## config.mk

```make
export PLATFORM = asap7
export DESIGN_NAME = rr_lock_arbiter
export DESIGN_NICKNAME = d
export VERILOG_FILES = /design/src/rtl/rr_arb_pkg.sv /design/src/rtl/rr_arb_pick.sv /design/src/rtl/rr_lock_arbiter.sv
export SDC_FILE = /design/constraint.sdc
export NUM_CORES = 1
export LEC_CHECK = 0
export BUFFER_PORTS_ARGS = -buffer_cell BUFx2_ASAP7_75t_R
export CAP_MARGIN = 20
export CORE_ASPECT_RATIO = 1.25
export CORE_MARGIN = 0.75
export CORE_UTILIZATION = 24
export CORNER = BC
export DETAILED_ROUTE_END_ITERATION = 7
export GPL_TIMING_DRIVEN = 0
export HOLD_SLACK_MARGIN = 10.0
export SLEW_MARGIN = 20
export SYNTH_ARGS = -nofsm -noshare
export SYNTH_HDL_FRONTEND = slang
export SYNTH_SLANG_ARGS = --single-unit
```

## constraint.sdc

```tcl
# times in ps, capacitances in fF
create_clock -name clock -period 1030 [get_ports clock]
set_input_delay 206 -clock clock [delete_from_list [all_inputs] [get_ports clock]]
set_output_delay 206 -clock clock [all_outputs]
set_load 1 [all_outputs]
```

## src/rtl/rr_arb_pkg.sv

```systemverilog
// rtl/rr_arb_pkg.sv - shared payload type and channel-count limits for the round-robin lock arbiter
package rr_arb_pkg;

    // Legal channel-count window for rr_lock_arbiter.
    localparam int N_IN_MIN = 2;
    localparam int N_IN_MAX = 16;

    // Payload field widths carried by the output slot.
    localparam int PAYLOAD_ID_W  = 3;
    localparam int PAYLOAD_OFF_W = 3;

    typedef struct packed {
        logic [PAYLOAD_ID_W-1:0]  id;
        logic [PAYLOAD_OFF_W-1:0] offset;
        logic                     last;
    } rr_payload_t;

    function automatic bit n_in_legal(input int n);
        return (n >= N_IN_MIN) && (n <= N_IN_MAX);
    endfunction

endpackage

```

## src/rtl/rr_arb_pick.sv

```systemverilog
// rtl/rr_arb_pick.sv - combinational round-robin pick: first valid channel after ptr, wrapping modulo N_IN
module rr_arb_pick #(
    parameter int N_IN = 8
) (
    input  logic [N_IN-1:0]         valid,
    input  logic [$clog2(N_IN)-1:0] ptr,
    output logic [N_IN-1:0]         grant,
    output logic [$clog2(N_IN)-1:0] idx
);

    localparam int IDX_W = $clog2(N_IN);

    logic [IDX_W:0] cand;
    logic           found;

    // Walk ptr+1 .. ptr+N_IN; one subtraction keeps the candidate below N_IN
    // so non-power-of-two channel counts never produce an out-of-range index.
    always_comb begin
        grant = '0;
        idx   = '0;
        found = 1'b0;
        cand  = '0;
        for (int k = 1; k <= N_IN; k++) begin
            cand = {1'b0, ptr} + (IDX_W+1)'(k);
            if (cand >= (IDX_W+1)'(N_IN)) begin
                cand = cand - (IDX_W+1)'(N_IN);
            end
            if (!found && valid[cand[IDX_W-1:0]]) begin
                found                   = 1'b1;
                grant[cand[IDX_W-1:0]]  = 1'b1;
                idx                     = cand[IDX_W-1:0];
            end
        end
    end

endmodule

```

## src/rtl/rr_lock_arbiter.sv

```systemverilog
// rtl/rr_lock_arbiter.sv - round-robin N-to-1 arbiter with one registered output slot; burst lock when RR_ARB_LOCK_EN is defined
module rr_lock_arbiter
    import rr_arb_pkg::*;
#(
    parameter int N_IN  = 8,
    parameter int ID_W  = 3,
    parameter int OFF_W = 3
) (
    input  logic                     clock,
    input  logic                     reset,
    input  logic [N_IN-1:0]          io_in_valid,
    output logic [N_IN-1:0]          io_in_ready,
    input  logic [N_IN*ID_W-1:0]     io_in_bits_id,
    input  logic [N_IN*OFF_W-1:0]    io_in_bits_offset,
    input  logic [N_IN-1:0]          io_in_bits_last,
    input  logic                     io_out_ready,
    output logic                     io_out_valid,
    output logic [ID_W-1:0]          io_out_bits_id,
    output logic [OFF_W-1:0]         io_out_bits_offset,
    output logic                     io_out_bits_last,
    output logic [$clog2(N_IN)-1:0]  io_out_chosen
);

    localparam int IDX_W = $clog2(N_IN);

    // Elaboration-time guards on the configuration.
    if (!n_in_legal(N_IN)) begin : g_bad_n_in
        $error("rr_lock_arbiter: N_IN out of range");
    end
    if ((ID_W != PAYLOAD_ID_W) || (OFF_W != PAYLOAD_OFF_W)) begin : g_bad_width
        $error("rr_lock_arbiter: ID_W/OFF_W must match rr_arb_pkg payload widths");
    end

    rr_payload_t      slot_q, slot_d;
    logic             out_valid_q, out_valid_d;
    logic [IDX_W-1:0] chosen_q, chosen_d;
    logic [IDX_W-1:0] ptr_q, ptr_d;

    logic             slot_free;
    logic [N_IN-1:0]  pick_grant;
    logic [IDX_W-1:0] pick_idx;
    logic [N_IN-1:0]  grant;
    logic [IDX_W-1:0] grant_idx;
    logic             accept;
    rr_payload_t      in_beat;

    rr_arb_pick #(
        .N_IN (N_IN)
    ) u_pick (
        .valid (io_in_valid),
        .ptr   (ptr_q),
        .grant (pick_grant),
        .idx   (pick_idx)
    );

`ifdef RR_ARB_LOCK_EN
    logic             lock_q, lock_d;
    logic [IDX_W-1:0] lock_idx_q, lock_idx_d;
    logic [N_IN-1:0]  lock_grant;

    // While locked the grant is pinned to the burst owner, even when it is idle.
    always_comb begin
        lock_grant             = '0;
        lock_grant[lock_idx_q] = 1'b1;
        grant                  = lock_q ? lock_grant : pick_grant;
        grant_idx              = lock_q ? lock_idx_q : pick_idx;
    end

    // A non-final beat opens (or keeps) the lock; the owner's final beat releases it.
    always_comb begin
        lock_d     = lock_q;
        lock_idx_d = lock_idx_q;
        if (accept) begin
            if (!in_beat.last) begin
                lock_d     = 1'b1;
                lock_idx_d = grant_idx;
            end else if (grant_idx == lock_idx_q) begin
                lock_d     = 1'b0;
            end
        end
    end

    // Lock state register.
    always_ff @(posedge clock or negedge reset) begin
        if (!reset) begin
            lock_q     <= 1'b0;
            lock_idx_q <= '0;
        end else begin
            lock_q     <= lock_d;
            lock_idx_q <= lock_idx_d;
        end
    end
`else
    // Every beat is re-arbitrated; last is carried through untouched.
    always_comb begin
        grant     = pick_grant;
        grant_idx = pick_idx;
    end
`endif

    // Handshake: the slot can take a beat when empty or draining this cycle.
    always_comb begin
        slot_free   = ~out_valid_q | io_out_ready;
        io_in_ready = grant & {N_IN{slot_free}};
        accept      = |(io_in_valid & io_in_ready);
    end

    // Select the granted channel's payload fields.
    always_comb begin
        in_beat        = '0;
        in_beat.id     = io_in_bits_id[int'(grant_idx)*ID_W +: ID_W];
        in_beat.offset = io_in_bits_offset[int'(grant_idx)*OFF_W +: OFF_W];
        in_beat.last   = io_in_bits_last[grant_idx];
    end

    // Slot and pointer update: load on accept, empty on a drain without refill, hold otherwise.
    always_comb begin
        slot_d      = slot_q;
        out_valid_d = out_valid_q;
        chosen_d    = chosen_q;
        ptr_d       = ptr_q;
        if (accept) begin
            slot_d      = in_beat;
            out_valid_d = 1'b1;
            chosen_d    = grant_idx;
            ptr_d       = grant_idx;
        end else if (io_out_ready) begin
            out_valid_d = 1'b0;
        end
    end

    // Slot state register; ptr resets to the last channel so channel 0 wins first.
    always_ff @(posedge clock or negedge reset) begin
        if (!reset) begin
            slot_q      <= '0;
            out_valid_q <= 1'b0;
            chosen_q    <= '0;
            ptr_q       <= IDX_W'(N_IN-1);
        end else begin
            slot_q      <= slot_d;
            out_valid_q <= out_valid_d;
            chosen_q    <= chosen_d;
            ptr_q       <= ptr_d;
        end
    end

    assign io_out_valid       = out_valid_q;
    assign io_out_bits_id     = slot_q.id;
    assign io_out_bits_offset = slot_q.offset;
    assign io_out_bits_last   = slot_q.last;
    assign io_out_chosen      = chosen_q;

endmodule

```

==> results.json <==
{
  "status": "completed",
  "fin_crit_ps": 649,
  "synth_async_sr_flop_share_pct": 100,
  "path_cells": "BUFx2, INVx1, OA211x2, OR3x1, AND4x1, BUFx6f, AND4x1, BUFx4f, AOI221x1, AO32x1, INVx1, BUFx2",
  "path_buf_inv": 6,
  "seq_area_um2": 5.31,
  "cts_tree": "done",
  "num_antenna_cells": 0,
  "worstMarginPinSlew_ps": 61.7,
  "cts_setup_buffers": 0,
  "ctsRootBufferMaster": "BUFx4",
  "synth_xor_area_share_pct": 2.32,
  "hold_viol": 0,
  "n_fill_cell": 798,
  "synthSimpleGateAreaFrac_pct": 35.8,
  "worstRegToRegCells": 14,
  "grt_pass1_wl_um": 1810,
  "wire_per_inst_um": 2.04,
  "first_iter_violations": 136,
  "hp-class": "register to register",
  "synth-seq-cells": 14,
  "final.setup.tns_ps": 0,
  "synth_compound_area_share_pct": 38.0,
  "fp.dieW_um": 13.3,
  "synth_area_um2": 41.5,
  "final-setup-viol-count": 0,
  "ioPinCount": 86,
  "grt_usage_pct": 6.40,
  "cp_top_family": "buffers and inverters",
  "clock-sinks": 14,
  "worstPathRequired_ps": 824,
  "ctsResizeCount": 0,
  "grt_max_degree": 15,
  "synth_cells": 358,
  "ant_nets": 0,
  "yosysSeqAreaShare_pct": 12.8,
  "crit_path_start_kind": "input pin",
  "first_global_vias": 3796,
  "layout.nets": 528,
  "drt_wl_total_um": 1160,
  "numCtsBuffers": 3,
  "slowest_stage": "AO32x1",
  "rsz0062_at_grt": "false",
  "clk_pin_slew_ps": 14,
  "critPathCaptureType": "output pin",
  "die_area_um2": 215,
  "max_stage_delay_ps": 28,
  "fin_crit_sh_pct": 63.0,
  "netlist.area_leader.share_pct": 12.8,
  "core_area_um2": 171,
  "clk_path_buf_depth": 2,
  "initial_core_util_pct": 24.3,
  "clock_latency_ps": 37,
  "r2r_end": "io_out_bits_id[2]",
  "multi_input_area_um2": 31.6,
  "avgSynthCellArea_um2": 0.116,
  "drc_errors": 0,
  "cts-hold-fix-buffers": 0,
  "ys_types": 42,
  "maxCapViolations": 0,
  "synth-main-ff-cell": "DFFASRHQNx1",
  "synth_area_leaders": "DFFASRHQNx1, AND3x1, AO21x1",
  "vias": 3980,
  "max_freq_ghz": 1.54,
  "synthAdderAreaFrac_pct": 0,
  "yosys_warnings": 1,
  "min-delay-start": "io_out_chosen[2]",
  "viasPerCell": 7.01,
  "relSlewSlack_pct": 80.7,
  "yosys.area.top_type": "DFFASRHQNx1",
  "worstPathMaxFanout": 10,
  "htreeDepth": 1,
  "gp_congestion": 0.615,
  "rrSetupSlack_ps": 667,
  "io_buffers": 85,
  "synth_comb_area_leader": "compound AO/OA/AOI/OAI gates",
  "path_class": "input pin to output pin",
  "firstDrtPassIters": 4,
  "worstReg2RegStart": "ptr_q[1]",
  "finClkSkew_ps": 1.71,
  "grt_overflow": 0,
  "drive_gt1_share_pct": 44.6,
  "holdPathEnd": "io_out_chosen[2]",
  "syn2layout_area_growth_pct": 25.1,
  "drv_slew": 0,
  "rows": 54,
  "dpl.hpwl_um": 972,
  "hold-path-cell-count": 1,
  "die_h_um": 16.2,
  "cp.arrival_ps": 443
}
## logic make-up after synthesis
| group | after synthesis |
|---|---|
| AO/OA/AOI/OAI | 122 |
| XOR/XNOR | 6 |
| buffers and inverters | 63 |
| flip-flops | 14 |
| other | 1 |
| AND/OR/NAND/NOR | 152 |
## per-layer routing
layer | up-vias | wire length [um] | global-route usage, %
M7 | - | 0 | 0
M6 | 0 | 0 | 0
M5 | 0 | 36 | 1.41
M4 | 40 | 144 | 2.16
M3 | 335 | 605 | 14.6
M2 | 2054 | 374 | 12.7
M1 | 1551 | - | -
## cell usage in the layout, fill, tap and decap left out, types with 12 or more instances in the layout
| cell type | instances |
|---|---|
| NAND2x1 | 21 |
| OR3x1 | 17 |
| BUFx2 | 98 |
| AO21x1 | 37 |
| AO32x1 | 12 |
| OA211x2 | 18 |
| AND2x2 | 15 |
| AND3x1 | 48 |
| TIEHIx1 | 14 |
| DFFASRHQNx1 | 14 |
| INVx1 | 31 |
| OA22x2 | 14 |
## cell type report
class,instances,area share (%)
multi-input combinational,280,60.9
inverter,33,2.90
sequential,14,10.2
tap,108,6.07
clock buffer,4,0.928
tie,14,1.18
buffer,30,5.88
timing repair buffer,85,12.0
## worst max path at each step
stage	start	end	slack, ps	cells after the start
finish	io_in_valid[3]	io_in_ready[1]	381	12
global route	io_in_valid[3]	io_in_ready[1]	373	12
CTS	io_in_valid[3]	io_in_ready[4]	384	12
detailed placement	io_in_valid[3]	io_in_ready[0]	385	12
global placement	io_in_valid[3]	io_in_ready[5]	384	12
floorplan	io_in_valid[2]	io_in_ready[6]	433	10
## state kept, by name, summed over array words and instances (netlist names)
name and cells:
io_out_bits_offset 3, io_out_valid 1, io_out_chosen 3, ptr_q 3
io_out_bits_last 1, io_out_bits_id 3
## synth_stat cells, types with 6 or more instances
master,number
OA22x2,14
AOI22x1,6
AND4x1,11
NAND2x1,21
AO31x2,8
INVx1,31
BUFx2,13
AND2x2,15
NOR3x1,8
BUFx6f,9
DFFASRHQNx1,14
AND3x1,48
AO21x1,37
OR3x1,17
OA211x2,18
AOI221x1,11
AO32x1,12
## worst reg2reg max path, stage by stage (launching register included)
cell         delay (ps)
DFFASRHQNx1          51
BUFx6f               23
NAND2x1              14
OA211x2              25
OR3x1                23
AND4x1               28
BUFx6f               17
AND4x2               31
BUFx6f               18
AOI221x1             15
AO32x1               27
AND4x1               16
BUFx6f               17
NAND2x2              22
AO31x2               25
## per-stage QoR
stage	setup WS, ps	cell area, um2	hold WS [ps]	util (%)	instances
2_1_floorplan	433	42.0	38.1	-	371
3_3_place_gp	384	51.4	41.7	30.1	564
3_5_place_dp	385	51.4	41.5	30.1	564
4_1_cts	384	51.8	41.8	30.3	568
5_1_grt	373	51.8	42.6	30.3	568
6_report	381	51.8	40.5	30.3	568
Power is left out: the tool's default activity adds up to more than one toggle a clock period on the data nets, which glitch-free logic cannot reach.
